==> config.mk <==
export PLATFORM = asap7
export DESIGN_NAME = neokeon_rotl32_by5_fun
export DESIGN_NICKNAME = d
export VERILOG_FILES = /design/src/rtl/neokeon_pkg.sv /design/src/rtl/nk_rotl_comb.sv /design/src/rtl/neokeon_rotl32_by5_fun.sv
export SDC_FILE = /design/constraint.sdc
export NUM_CORES = 1
export LEC_CHECK = 0
export ABC_AREA = 0
export BUFFER_PORTS_ARGS = -buffer_cell BUFx4_ASAP7_75t_R
export CORE_MARGIN = 2.5
export CORE_UTILIZATION = 51
export CORNER = TC
export DETAILED_ROUTE_END_ITERATION = 8
export PLACE_DENSITY_LB_ADDON = 0.1
export SLEW_MARGIN = 20
export SYNTH_ARGS = -nofsm -noshare
export SYNTH_HDL_FRONTEND = slang
export SYNTH_SLANG_ARGS = --single-unit
export TNS_END_PERCENT = 50
==> constraint.sdc <==
# times in ps, capacitances in fF
create_clock -name inClk -period 300 [get_ports inClk]
set_clock_uncertainty 5 [all_clocks]
set_input_delay 30 -clock inClk [delete_from_list [all_inputs] [get_ports inClk]]
set_output_delay 30 -clock inClk [all_outputs]
set_load 2 [all_outputs]
==> src/rtl/neokeon_pkg.sv <==
// Shared Neokeon word-level definitions: word width, Pi-layer rotate amounts,
// word type and a reference rotate helper for software-style use in round logic.
package neokeon_pkg;

  localparam int NK_WORD_W = 32;

  // Rotate amounts used by the Pi1 / Pi2 permutation layers
  localparam int NK_ROT_PI1_A = 1;
  localparam int NK_ROT_PI1_B = 5;
  localparam int NK_ROT_PI2_A = 31;
  localparam int NK_ROT_PI2_B = 30;

  typedef logic [NK_WORD_W-1:0] nk_word_t;

  // Rotate left by amt (taken modulo the word width); the upper half of the
  // doubled word after shifting is exactly the rotated word.
  function automatic nk_word_t nk_rotl(input nk_word_t word, input int unsigned amt);
    logic [2*NK_WORD_W-1:0] w_dbl;
    w_dbl = {word, word} << (amt % NK_WORD_W);
    return w_dbl[2*NK_WORD_W-1:NK_WORD_W];
  endfunction

endpackage

==> src/rtl/nk_rotl_comb.sv <==
// Parameterised pure-wire left rotator: o_word = ROTL(i_word, SHIFT).
// Zero latency, no clock, no backpressure.
module nk_rotl_comb
  import neokeon_pkg::*;
#(
  parameter int WIDTH = NK_WORD_W,
  parameter int SHIFT = NK_ROT_PI1_B
) (
  input  logic [WIDTH-1:0] i_word,
  output logic [WIDTH-1:0] o_word
);

  // Each input bit lands SHIFT places higher, wrapping at the top
  for (genvar i = 0; i < WIDTH; i++) begin : g_bit
    assign o_word[(i + SHIFT) % WIDTH] = i_word[i];
  end

endmodule

==> src/rtl/neokeon_rotl32_by5_fun.sv <==
// Neokeon ROTL helper: combinational rotate plus a 1-cycle registered, valid-tagged copy.
// Accepts a word every cycle; no backpressure; async active-high reset clears the register.
module neokeon_rotl32_by5_fun
  import neokeon_pkg::*;
#(
  parameter int WIDTH = NK_WORD_W,
  parameter int SHIFT = NK_ROT_PI1_B
) (
  input  logic             inClk,
  input  logic             inRst,
  input  logic [WIDTH-1:0] inDataWord,
  input  logic             inValid,
  output logic [WIDTH-1:0] outputData,
  output logic [WIDTH-1:0] outDataReg,
  output logic             outValid
);

  if (WIDTH < 2) begin : g_bad_width
    $fatal(1, "neokeon_rotl32_by5_fun: WIDTH must be >= 2");
  end
  if ((SHIFT < 0) || (SHIFT >= WIDTH)) begin : g_bad_shift
    $fatal(1, "neokeon_rotl32_by5_fun: SHIFT must lie in 0..WIDTH-1");
  end

  logic [WIDTH-1:0] w_rot;
  logic [WIDTH-1:0] r_data;
  logic             r_valid;

  nk_rotl_comb #(
    .WIDTH (WIDTH),
    .SHIFT (SHIFT)
  ) u_rotl (
    .i_word (inDataWord),
    .o_word (w_rot)
  );

  // Data holds when idle; valid is a one-cycle strobe per captured word
  always_ff @(posedge inClk or posedge inRst) begin
    if (inRst) begin
      r_data  <= '0;
      r_valid <= 1'b0;
    end else begin
      r_valid <= inValid;
      if (inValid) begin
        r_data <= w_rot;
      end
    end
  end

  assign outputData = w_rot;
  assign outDataReg = r_data;
  assign outValid   = r_valid;

endmodule

==> asap7_excerpts/config.mk <==
# Some lines of asap7/config.mk
# A value set with ?= is a default, which the design's own settings replace.
export DONT_USE_CELLS          = *x1p*_ASAP7* *xp*_ASAP7*
export DONT_USE_CELLS          += SDF* ICG*
export IO_PLACER_H             ?= M4
export IO_PLACER_V             ?= M5
export PLACE_DENSITY ?= 0.60
export MIN_ROUTING_LAYER       ?= M2
export MIN_CLK_ROUTING_LAYER   ?= M4
export MAX_ROUTING_LAYER       ?= M7
==> asap7_excerpts/tech.lef <==
# Some lines of asap7/lef/asap7_tech_1x_201209.lef
LAYER M1
  TYPE ROUTING ;
  DIRECTION VERTICAL ;
  PITCH 0.036 ;
  WIDTH 0.018 ;
END M1
LAYER M2
  TYPE ROUTING ;
  DIRECTION HORIZONTAL ;
  WIDTH 0.018 ;
  PITCH 0.045 0.036 ;
END M2
LAYER M3
  TYPE ROUTING ;
  DIRECTION VERTICAL ;
  PITCH 0.036 ;
  WIDTH 0.018 ;
END M3
LAYER M4
  TYPE ROUTING ;
  DIRECTION HORIZONTAL ;
  PITCH 0.048 ;
  WIDTH 0.024 ;
END M4
LAYER M5
  TYPE ROUTING ;
  DIRECTION VERTICAL ;
  PITCH 0.048 ;
  WIDTH 0.024 ;
END M5
LAYER M6
  TYPE ROUTING ;
  DIRECTION HORIZONTAL ;
  PITCH 0.064 ;
  WIDTH 0.032 ;
END M6
LAYER M7
  TYPE ROUTING ;
  DIRECTION VERTICAL ;
  PITCH 0.064 ;
  WIDTH 0.032 ;
  TYPE ROUTING ;
  DIRECTION VERTICAL ;
END M7
# Some lines of asap7/lef/asap7sc7p5t_28_R_1x_220121a.lef
SITE asap7sc7p5t
  CLASS CORE ;
  SIZE 0.054 BY 0.270 ;
END asap7sc7p5t
==> asap7_excerpts/setRC.tcl <==
# Some lines of asap7/setRC.tcl
# Resistance in kohm and capacitance in fF, per um of wire. Final timing uses extracted values instead.
set_layer_rc -layer M2 -resistance 4.62311E-02 -capacitance 1.84542E-01
set_layer_rc -layer M3 -resistance 3.63251E-02 -capacitance 1.53955E-01
set_layer_rc -layer M4 -resistance 2.03083E-02 -capacitance 1.89434E-01
set_layer_rc -layer M5 -resistance 1.93005E-02 -capacitance 1.71593E-01
set_layer_rc -layer M6 -resistance 1.18619E-02 -capacitance 1.76146E-01
set_layer_rc -layer M7 -resistance 1.25311E-02 -capacitance 1.47030E-01
set_wire_rc -signal -resistance 3.23151E-02 -capacitance 1.73323E-01
set_wire_rc -clock -resistance 5.13971E-02 -capacitance 1.44549E-01
==> asap7_excerpts/cells.lib <==
/* Parts of the Liberty data used for synthesis and timing (excerpt, values as in the source). It
   holds, for a selection of cell families, the type with the most instances after synthesis (run
   1). It also covers part of the worst setup path after synthesis (run 1). Some of that path's arcs
   have their delay table, in full. Where several tables fit an arc's edges, the slowest sets its
   delay; tables that set no delay on this path are left out. Units and nominal conditions, the same
   in each file, are given once. Other cells, attributes and tables are omitted. */
/* asap7/lib/NLDM/asap7sc7p5t_INVBUF_RVT_TT_nldm_220122.lib.gz */
library (asap7sc7p5t_INVBUF_RVT_TT_nldm_211120) {
  delay_model : table_lookup;
  capacitive_load_unit (1,ff);
  leakage_power_unit : "1pW";
  time_unit : "1ps";
  voltage_unit : "1V";
  nom_temperature : 25;
  nom_voltage : 0.7;
  operating_conditions (PVT_0P7V_25C) {
    process : 1;
    temperature : 25;
    voltage : 0.7;
  }
  lu_table_template (delay_template_7x7_x1) {
    variable_1 : input_net_transition;
    variable_2 : total_output_net_capacitance;
  }
  cell (BUFx12f_ASAP7_75t_R) {
    area : 0.26244;
    pin (Y) {
      direction : output;
      function : "A";
      timing () {
        related_pin : "A";
        timing_sense : positive_unate;
        timing_type : combinational;
        cell_fall (delay_template_7x7_x1) {
          index_1 ("5, 10, 20, 40, 80, 160, 320");
          index_2 ("5.76, 11.52, 23.04, 46.08, 92.16, 184.32, 368.64");
          values ( \
            "16.2531, 18.6136, 22.5512, 29.5339, 42.7988, 68.9533, 121.104", \
            "18.1214, 20.4883, 24.4453, 31.4325, 44.7167, 70.8636, 122.995", \
            "21.6225, 23.9807, 27.9103, 34.9016, 48.1752, 74.3416, 126.496", \
            "27.5888, 30.0249, 34.0631, 41.1239, 54.4568, 80.5981, 132.747", \
            "35.7581, 38.3931, 42.6129, 49.87, 63.2443, 89.4197, 141.538", \
            "46.9161, 49.8208, 54.4359, 61.9201, 75.4442, 101.596, 153.748", \
            "62.2664, 65.6266, 70.7808, 78.7848, 92.6449, 118.666, 170.649" \
          );
        }
      }
    }
    pin (A) {
      direction : input;
      capacitance : 2.34288;
    }
  }
  cell (BUFx2_ASAP7_75t_R) {
    area : 0.0729;
    leakage_power () {
      value : 136.426;
    }
    pin (Y) {
      direction : output;
      function : "A";
    }
    pin (A) {
      direction : input;
      capacitance : 0.534279;
    }
  }
  cell (INVx1_ASAP7_75t_R) {
    area : 0.04374;
    leakage_power () {
      value : 51.1588;
    }
    pin (Y) {
      direction : output;
      function : "!A";
    }
    pin (A) {
      direction : input;
      capacitance : 0.619928;
    }
  }
}
/* asap7/lib/NLDM/asap7sc7p5t_OA_RVT_TT_nldm_211120.lib.gz */
library (asap7sc7p5t_OA_RVT_TT_nldm_211120) {
  lu_table_template (delay_template_7x7_x1) {
    variable_1 : input_net_transition;
    variable_2 : total_output_net_capacitance;
  }
  cell (OA21x2_ASAP7_75t_R) {
    area : 0.10206;
    leakage_power () {
      value : 177.822;
    }
    pin (Y) {
      direction : output;
      function : "(A1 * B) + (A2 * B)";
      timing () {
        related_pin : "B";
        timing_sense : positive_unate;
        timing_type : combinational;
        when : "(A1 * !A2)";
        cell_rise (delay_template_7x7_x1) {
          index_1 ("5, 10, 20, 40, 80, 160, 320");
          index_2 ("1.44, 2.88, 5.76, 11.52, 23.04, 46.08, 92.16");
          values ( \
            "21.7928, 25.4705, 31.8497, 43.6419, 66.6094, 112.272, 203.448", \
            "22.9436, 26.6196, 33.0126, 44.8115, 67.7867, 113.45, 204.626", \
            "25.2324, 28.9025, 35.2839, 47.0827, 70.0692, 115.737, 206.917", \
            "29.2952, 33.0099, 39.4472, 51.2875, 74.2873, 119.955, 211.137", \
            "35.3927, 39.2085, 45.718, 57.6294, 80.7269, 126.425, 217.599", \
            "43.9124, 47.909, 54.5765, 66.5786, 89.7647, 135.739, 226.766", \
            "55.1543, 59.5648, 66.5564, 78.8002, 101.9, 147.681, 239.123" \
          );
        }
      }
    }
    pin (A1) {
      direction : input;
      capacitance : 0.554684;
    }
    pin (A2) {
      direction : input;
      capacitance : 0.584891;
    }
    pin (B) {
      direction : input;
      capacitance : 0.572654;
    }
  }
}
/* asap7/lib/NLDM/asap7sc7p5t_SEQ_RVT_TT_nldm_220123.lib */
library (asap7sc7p5t_SEQ_RVT_TT_nldm_220123) {
  cell (DFFASRHQNx1_ASAP7_75t_R) {
    area : 0.37908;
    leakage_power () {
      value : 288.555;
    }
    pin (QN) {
      direction : output;
      function : "IQN";
    }
    pin (CLK) {
      direction : input;
      capacitance : 0.462899;
    }
    pin (D) {
      direction : input;
      capacitance : 0.561679;
    }
    pin (RESETN) {
      direction : input;
      capacitance : 0.73979;
    }
    pin (SETN) {
      direction : input;
      capacitance : 1.07945;
    }
    ff (IQN,IQNN) {
      clear : "!SETN";
      clocked_on : "CLK";
      next_state : "!D";
      preset : "!RESETN";
    }
  }
}
/* asap7/lib/NLDM/asap7sc7p5t_SIMPLE_RVT_TT_nldm_211120.lib.gz */
library (asap7sc7p5t_SIMPLE_RVT_TT_nldm_211120) {
  lu_table_template (delay_template_7x7_x1) {
    variable_1 : input_net_transition;
    variable_2 : total_output_net_capacitance;
  }
  cell (NAND2x1_ASAP7_75t_R) {
    area : 0.08748;
    leakage_power () {
      value : 91.2355;
    }
    pin (Y) {
      direction : output;
      function : "(!A) + (!B)";
      timing () {
        related_pin : "A";
        timing_sense : negative_unate;
        timing_type : combinational;
        cell_rise (delay_template_7x7_x1) {
          index_1 ("5, 10, 20, 40, 80, 160, 320");
          index_2 ("0.72, 1.44, 2.88, 5.76, 11.52, 23.04, 46.08");
          values ( \
            "10.3771, 13.3413, 19.1228, 30.5845, 53.379, 98.8811, 189.833", \
            "12.0925, 15.154, 20.9162, 32.3863, 55.2153, 100.62, 191.583", \
            "15.7507, 18.7545, 24.5881, 36.0576, 58.8838, 104.254, 195.214", \
            "21.3315, 25.3203, 32.1452, 43.7216, 66.2966, 111.945, 202.613", \
            "29.1912, 34.8475, 43.9521, 58.3469, 81.6269, 126.7, 217.199", \
            "40.4332, 48.1528, 60.5689, 80.4883, 110.823, 157.212, 247.532", \
            "57.4361, 67.6185, 84.5849, 111.54, 153.242, 214.379, 309.309" \
          );
        }
      }
    }
    pin (A) {
      direction : input;
      capacitance : 0.990183;
    }
    pin (B) {
      direction : input;
      capacitance : 0.990331;
    }
  }
}
# The excerpt's cells in the synthesized netlist (run 1)
# synth_cell_usage
lib_cell	count	total_area_um2
INVx1	66	2.887
DFFASRHQNx1	33	12.510
OA21x2	32	3.266
BUFx2	32	2.333
NAND2x1	28	2.449
BUFx12f	4	1.050
other types (3)	8	0.889
total	203	25.384

# Cell delays on the worst setup path before layout (run 1)
# No wires, ideal clock.
# synth_launch
path_type	input to register
input_arrival_ps	30.0
# synth_path_arcs
lib_cell	pins	edges	in_slew_ps	fanout	load_cap_fF	cell_delay_ps
BUFx12f	A -> Y	fall -> fall	0.0	10	12.73	17.2
BUFx12f	A -> Y	fall -> fall	13.0	10	11.33	21.4
NAND2x1	A -> Y	fall -> rise	12.1	1	0.57	12.2
OA21x2	B -> Y	rise -> rise	12.8	1	0.56	21.3
# synth_capture
t_arrival_ps	102.2
required_time_ps	276.2
slack_ps	174.0

==> flow_metrics.tcl, run 1 <==
set metrics [dict create \
    status "complete, no violations" \
    place_congestion 0.531 \
    placed_cell_area_sq_um 34.8 \
    path_class "reg -> out" \
    io_buffers 99 \
    die_area_sq_um 145 \
    cts_tree "done" \
    drive_gt1_share_pct 47.2 \
    core-area_sq_um 47.0 \
    path_max_fanout 2 \
    maxSlewViolCount 0 \
    critical-path-max-stage-delay_ps 62 \
    ys_types 9 \
    firstDrtPassIters 2 \
    holdCritPathClass "in -> reg" \
    tightest_slew_ps 157 \
    rows 25 \
    grt_pass1_vias 1752 \
    relSlewSlack_pct 51.0 \
    p_comb_share_pct 33.4 \
    diodes 0 \
    clock_latency_ps 49 \
    clkPwrFrac_pct 24.0 \
    synth_compound_area_share_pct 12.9 \
    startpoint_type "flop" \
    drt-initial-drc-count 37 \
    die_h_um 12.1 \
    p_switching_mw 0.0877 \
    numCtsBuffers 5 \
    synth_top_cell_area_share_pct 49.3 \
    fmax_mhz 5290 \
    avgSynthCellArea_sq_um 0.125 \
    grtUsageTotal_pct 5.09 \
    ant_nets 0 \
    p_sw_share_pct 29.8 \
    synth_comb_area_leader "buffers and inverters" \
    grt_pass1_wl_um 917 \
    synth.most_common_cell "INVx1" \
    dp_hpwl_um 521 \
    required_ps 265 \
    period_share_pct 63.1 \
    synth_area_leaders "DFFASRHQNx1 49%, OA21x2 13%, INVx1 11%" \
    syn_inst 203 \
    yosys.area_share.simple_pct 11.9 \
    postCtsHoldBufs 0 \
    nets 338 \
    ir_worst_vdd_uv 2320 \
    end_kind "output port" \
    cts_root_buffer "BUFx2" \
    cellPowerDensity_nw_per_um2 8300 \
    num_vias 1756 \
    ys_seq_area_share_pct 49.3 \
    synth-xor-area-share_pct 0 \
    r2r_slack_ps 182 \
    timing.rr.start "outDataReg[20]" \
    synthAdderAreaFrac_pct 0 \
    maxCapViolations 0 \
    wl_um 605 \
    async_flop_share_pct 100 \
    clk_pin_slew_ps 29 \
    crit_chain "INVx1 -> BUFx4" \
    io_pins 100 \
    synth_top_cell_by_area "DFFASRHQNx1" \
    final_core_util_pct 75.3 \
    clock_sinks 33 \
    synth_top_flop_cell "DFFASRHQNx1" \
    tns_ps 0 \
    ys_warn_count 1 \
    postCtsSetupBuffers 0 \
    critPathArrivalTime_ps 154 \
    initial_utilization_pct 54.0 \
    slowest_stage "DFFASRHQNx1" \
    total_leakage_power_nw 25.8 \
    wl_per_cell_um 1.71 \
    htreeDepth 2 \
    rr_worst_depth 2 \
    hold_start "inDataWord[12]" \
    grt-ovfl-total 0 \
    grt_max_degree 66 \
    ctsResizeCount 0 \
    clock_path_buffers 2 \
    postLayoutCellArea_sq_um 35.4 \
    min_to "outDataReg[17]" \
    layout_min_cycle_time_ps 189 \
    ys_ff_latch 33 \
    dp.cells 346 \
    cell_internal_pwr_mw 0.206 \
    power_frac_seq_pct 42.6 \
    finalSetupViolCount 0 \
    area_growth_pct 39.5 \
    hold_depth 4 \
    die_w_um 12.1 \
    synthTopCellsByCount "66 x INVx1, 33 x DFFASRHQNx1, 32 x BUFx2, 32 x OA21x2, 28 x NAND2x1" \
    hold_viol 0 \
    r2r-end "outDataReg[20]" \
    layout.cells.non_filler 353 \
    vias_per_cell 4.97 \
    rsz0062_at_grt "no" \
    drcViolationCount 0 \
    syn_area_sq_um 25.4 \
]
## sequential cells by signal, indices dropped and copies added (netlist names)
signal and flops:
outDataReg 32, outValid 1
## cell type report
type                    count  area [sq um]
clock buffers               7         0.612
fillers                   282          11.6
inverters                  66          2.89
multi-input cells          64          6.30
flip-flops and latches     33          12.5
well taps                  50          1.46
tie cells                  33          1.44
repair buffers            100          10.2
## kinds of logic after synthesis
family	count (synthesis)
buffers and inverters	105
flip-flops	33
AO/OA/AOI/OAI	32
AND/OR/NAND/NOR	32
other	1
## critical path, delay by kind of cell (launching register included)
family | cells | cell delay [ps]
buffers and inverters | 2 | 42
flip-flops | 1 | 62
## per-stage QoR
stage / power (mW) / setup slack [ps] / hold slack, ps
2_1_floorplan: 0.189 / 174 / 14.6
3_3_place_gp: 0.228 / 107 / 66.0
3_5_place_dp: 0.229 / 106 / 66.6
4_1_cts: 0.297 / 110 / 7.99
5_1_grt: 0.306 / 103 / 5.75
6_report: 0.294 / 111 / 9.25
## layer usage
metal | global-route usage, % | share of wire [%] | vias to the layer above | routed length [um]
M1 | - | - | 700 | -
M2 | 7.55 | 29 | 871 | 174
M3 | 9.31 | 42 | 125 | 256
M4 | 4.92 | 17 | 60 | 104
M5 | 3.61 | 11 | 0 | 69
M6 | 0 | 0 | 0 | 0
M7 | 0 | 0 | - | 0
## placed cells by master (no fill, tap or decap)
cell / instances
TIEHIx1: 33
BUFx2: 6
DFFASRHQNx1: 33
OA21x2: 32
BUFx4: 99
NAND2x1: 28
INVx1: 66
NAND2x2: 4
BUFx8: 1
BUFx3: 1
## worst max-delay path by stage
stage / startpoint / end / slack, ps
2_1_floorplan: inValid / outDataReg[10] / 174
3_3_place_gp: inValid / outDataReg[14] / 107
3_5_place_dp: inValid / outDataReg[1] / 106
4_1_cts: outDataReg[22] / outDataReg[22] / 110
5_1_grt: outDataReg[19] / outDataReg[19] / 103
6_report: outDataReg[20] / outDataReg[20] / 111
## power groups by stage
stage	Sequential, mW	Clock, mW	Combinational [mW]
after floorplan	0.128	0	0.0604
after global placement	0.128	0	0.0992
after detailed placement	0.129	0	0.0998
after CTS	0.125	0.0720	0.100
after global routing	0.126	0.0757	0.104
final	0.125	0.0704	0.0981
Power figures use the tool's default switching activity.
==> inputs of run 2 (changes only) <==
--- a/config.mk
+++ b/config.mk
@@ -8,7 +8,7 @@
 export ABC_AREA = 0
 export BUFFER_PORTS_ARGS = -buffer_cell BUFx4_ASAP7_75t_R
 export CORE_MARGIN = 2.5
-export CORE_UTILIZATION = 51
+export CORE_UTILIZATION = 43
 export CORNER = TC
 export DETAILED_ROUTE_END_ITERATION = 8
 export PLACE_DENSITY_LB_ADDON = 0.1
==> constraint.sdc (replaced) <==
# times in ps, capacitances in fF
create_clock -name inClk -period 170 [get_ports inClk]
set_clock_uncertainty 5 [all_clocks]
set_input_delay 17 -clock inClk [delete_from_list [all_inputs] [get_ports inClk]]
set_output_delay 17 -clock inClk [all_outputs]
set_load 2 [all_outputs]
==> flow_metrics.tcl, run 2 (same netlist as run 1, synthesis figures left out) <==
set metrics [dict create \
    cts_root_buffer "BUFx2" \
    clock_sinks 33 \
    critPathArrivalTime_ps 151 \
    die_h_um 12.7 \
    finalSetupViolCount 16 \
    maxCapViolations 0 \
    clock_latency_ps 50 \
    wl_per_cell_um 1.67 \
    dp_hpwl_um 549 \
    final_common_cell "BUFx4" \
    grt_pass1_vias 2067 \
    r2r-end "outDataReg[29]" \
    io_pins 100 \
    fmax_mhz 5780 \
    largest_reg_flops 32 \
    tightest_slew_ps 102 \
    relSlewSlack_pct 68.1 \
    power_mw 0.564 \
    top_layer "M5" \
    core-area_sq_um 55.5 \
    path_max_fanout 2 \
    drt-initial-drc-count 58 \
    final_core_util_pct 73.7 \
    initial_utilization_pct 45.7 \
    rsz0062_at_grt "yes" \
    end_kind "output port" \
    layout_common_cells "66 x BUFx4, 64 x INVx1, 40 x BUFx2" \
    violations "negative setup slack" \
    grtUsageTotal_pct 5.19 \
    total_leakage_power_nw 31.8 \
    wl_um 694 \
    dr_wl_m4_um 115 \
    drt-m2-wl_um 200 \
    period_share_pct 102 \
    ant_nets 0 \
    ff_latch_area_sq_um 12.5 \
    holdCritPathClass "in -> async" \
    r2r_slack_ps 20 \
    required_ps 148 \
    drcViolationCount 0 \
    n_fill_cell 311 \
    drive_gt1_share_pct 56.4 \
    area_growth_pct 61.2 \
    fin_ws_ps -2.87 \
    vias_per_cell 4.89 \
    maxSlewViolCount 0 \
    rr_worst_depth 4 \
    ir_worst_vdd_uv 4120 \
    grt_max_degree 34 \
    clock_path_buffers 2 \
    place_congestion 0.506 \
    multi_input_area_sq_um 6.30 \
    clk_pin_slew_ps 30 \
    die_area_sq_um 161 \
    grt_pass1_wl_mm 1.05 \
    die_w_um 12.7 \
    cellPowerDensity_nw_per_um2 13800 \
    cts_tree "done" \
    diodes 0 \
    nets 397 \
    timing.rr.start "outDataReg[29]" \
    grt-ovfl-total 0 \
    status "finished, violations left" \
    numCtsBuffers 5 \
    startpoint_type "flop" \
    layout_min_cycle_time_ps 173 \
    hold_viol 0 \
    io_buffers 99 \
    rows 27 \
    path_class "reg -> out" \
    num_vias 2033 \
    firstDrtPassIters 4 \
    wl_m3_um 308 \
    htreeDepth 2 \
]
==> run 2: cell types whose count changed in the layout (fill, tap and decap cells not counted), sizes merged <==
cell	previous run	this run
BUF	107	166
==> run 2: worst max-delay path: stages (launching register included) <==
cell	delay (ps)
DFFASRHQNx1	61
INVx1	17
BUFx4f	21
==> run 2: per-stage QoR <==
stage	hold slack, ps	instances	setup slack (ps)	setup TNS [ps]	instance area [sq um]
after floorplan	1.62	235	51.7	0	26.8
after global placement	35.3	355	23.8	0	35.5
after detailed placement	35.2	355	22.0	0	35.5
after CTS	1.23	410	-4.27	-72.0	40.3
after global routing	0.258	416	-11.7	-291	40.9
final	0.671	416	-2.87	-18.0	40.9
==> run 2: area by class of cell <==
class / instances / area share, %
timing repair buffer: 159 / 38.0
inverter: 66 / 7.13
clock buffer: 7 / 1.50
tap: 54 / 3.85
multi-input combinational: 64 / 15.4
sequential: 33 / 30.6
tie: 33 / 3.53
==> run 2: worst max path at each step <==
stage | startpoint | endpoint | slack, ps | cells after the start
4_1_cts | outDataReg[0] | outDataReg[0] | -4 | 2
2_1_floorplan | outDataReg[0] | outDataReg[0] | 52 | 2
6_report | outDataReg[2] | outDataReg[2] | -3 | 2
3_5_place_dp | inValid | outDataReg[0] | 22 | 4
5_1_grt | outDataReg[30] | outDataReg[30] | -12 | 2
3_3_place_gp | inValid | outDataReg[28] | 24 | 4
==> run 2: repair_timing <==
item / CTS / global route
cloned: 0 / 0
hold buffers: 34 / 0
setup buffers: 14 / 6
endpoints found under the setup margin: 33 / 33
hold endpoints to repair: 33 / 0
gates resized for setup: 33 / 4
==> run 2: layer usage <==
layer | global-route usage (%) | vias to the layer above
M1 | - | 818
M2 | 7.86 | 1020
M3 | 9.59 | 129
M4 | 5.06 | 66
M5 | 3.39 | 0
M6 | 0 | 0
M7 | 0 | -
==> run 2: where the power goes <==
group / internal (mW) / switching [mW]
combinational: 0.123 / 0.0926
clock: 0.0553 / 0.0720
sequential: 0.215 / 0.00626
total: 0.393 / 0.171
==> inputs of run 3 (changes only) <==
==> constraint.sdc (replaced) <==
# times in ps, capacitances in fF
create_clock -name inClk -period 155 [get_ports inClk]
set_clock_uncertainty 5 [all_clocks]
set_input_delay 15.5 -clock inClk [delete_from_list [all_inputs] [get_ports inClk]]
set_output_delay 15.5 -clock inClk [all_outputs]
set_load 10 [all_outputs]
==> flow_metrics.tcl, run 3 (same netlist as run 1, synthesis figures left out) <==
set metrics [dict create \
    status "finished, violations left" \
    violations "negative setup slack" \
    io_buffers 99 \
    ant_nets 0 \
    nets 387 \
    firstDrtPassIters 3 \
    p_comb_share_pct 48.2 \
    die_h_um 12.7 \
    setup.worst_path.start "outDataReg[26]" \
    crit_buf_inv 2 \
    power_frac_seq_pct 33.0 \
    maxSlewViolCount 0 \
    diodes 0 \
    clkPwrFrac_pct 18.7 \
    num_vias 1964 \
    numCtsBuffers 5 \
    critPathArrivalTime_ps 158 \
    htreeDepth 2 \
    clock_sinks 33 \
    holdCritPathClass "in -> reg" \
    vias_per_cell 4.84 \
    hold_start "inDataWord[13]" \
    tightest_slew_ps 64.6 \
    end_kind "output port" \
    die_w_um 12.7 \
    area_growth_pct 63.0 \
    maxCapViolations 0 \
    p_sw_share_pct 40.8 \
    whs_ps 10.5 \
    fin_ws_ps -23.5 \
    layout_common_cells "66 x BUFx4, 41 x BUFx2, 38 x INVx1" \
    crit_chain "INVx1 -> BUFx6f" \
    grt-ovfl-total 0 \
    startpoint_type "flop" \
    drive_gt1_share_pct 62.5 \
    period_share_pct 115 \
    grt_pass1_vias 1950 \
    cts_root_buffer "BUFx2" \
    slowest_stage "DFFASRHQNx1" \
    hold_viol 0 \
    rsz0062_at_grt "yes" \
    post-place-ws_ps 12.0 \
    largest_reg_flops 32 \
    clk_pin_slew_ps 30 \
    clock_latency_ps 49 \
    initial_utilization_pct 45.7 \
    path_class "reg -> out" \
    timing.rr.start "outDataReg[9]" \
    core-area_sq_um 55.5 \
    relSlewSlack_pct 79.8 \
    cts_tree "done" \
    finalSetupViolCount 33 \
    cellPowerDensity_nw_per_um2 18100 \
    clock_path_buffers 2 \
    wl_per_cell_um 1.71 \
    dp_hpwl_um 549 \
    p_switching_mw 0.305 \
    drcViolationCount 0 \
    io_pins 100 \
    required_ps 135 \
    drt-initial-drc-count 47 \
    path_delay_family "flip-flops" \
    grt_max_degree 34 \
    wl_um 696 \
    layout_min_cycle_time_ps 179 \
    path_max_fanout 2 \
    total_leakage_power_nw 33.7 \
    fmax_mhz 5600 \
    grtUsageTotal_pct 5.28 \
    final_common_cell "BUFx4" \
    rows 27 \
    grt_pass1_wl_mm 1.06 \
    cell_internal_pwr_mw 0.443 \
    critical-path-max-stage-delay_ps 62 \
    ir_worst_vdd_uv 5510 \
    die_area_sq_um 161 \
    place_congestion 0.509 \
]
## run 3: cell count changes in the layout (fill, tap and decap cells not counted), sizes merged
| cell | change |
|---|---|
| BUF | -10 |
## run 3: cell type report
type / count / area, sq um
timing repair buffer: 149 / 15.6
fill: 318 / 14.1
sequential: 33 / 12.5
multi-input combinational: 64 / 6.30
inverter: 66 / 3.30
tap: 54 / 1.57
tie: 33 / 1.44
clock buffer: 7 / 0.612
## run 3: worst min-delay path: cells and delay by family
kind / cells / cell delay (ps)
AND/OR/NAND/NOR: 1 / 7
AO/OA/AOI/OAI: 1 / 15
buffers and inverters: 3 / 47
## run 3: final timing paths
path	to	slack, ps	cells after the start
worst max-delay path	outDataReg[26]	-24	2
worst min register to register	outDataReg[22]	67	2
worst min-delay path	outDataReg[18]	10	5
worst max register to register	outDataReg[9]	17	3
min in group asynchronous	outDataReg[15]	19	5
max in group asynchronous	outDataReg[29]	96	5
## run 3: stage by stage
stage                     TNS [ps]  std cells  utilization (%)  instance area, sq um  total power, mW
final                         -644        406             74.5                  41.4            0.748
after global routing          -904        406             74.5                  41.4            0.773
after CTS                     -724        398             73.1                  40.6            0.746
after detailed placement         0        353             64.2                  35.6            0.566
after global placement           0        353             64.2                  35.6            0.564
after floorplan               -132        235                -                  27.0            0.482
## run 3: power by group through the flow
stage	Combinational (mW)	Clock, mW	Sequential [mW]
after global placement	0.313	0	0.251
after global routing	0.374	0.151	0.248
after detailed placement	0.314	0	0.252
final	0.361	0.140	0.247
after floorplan	0.231	0	0.251
after CTS	0.356	0.144	0.246
## run 3: per-layer routing
layer	routed length (um)	global-route usage [%]
M2	193	8.00
M3	331	10.5
M4	101	4.49
M5	69	3.04
M6	0	0
M7	0	0
## run 3: what timing repair did
action	4_1_cts	5_1_grt
endpoints found under the hold margin	66	1
setup buffers	4	7
setup endpoints to repair	33	33
gates resized for setup	69	9
hold buffers	34	1
pin swaps	0	0
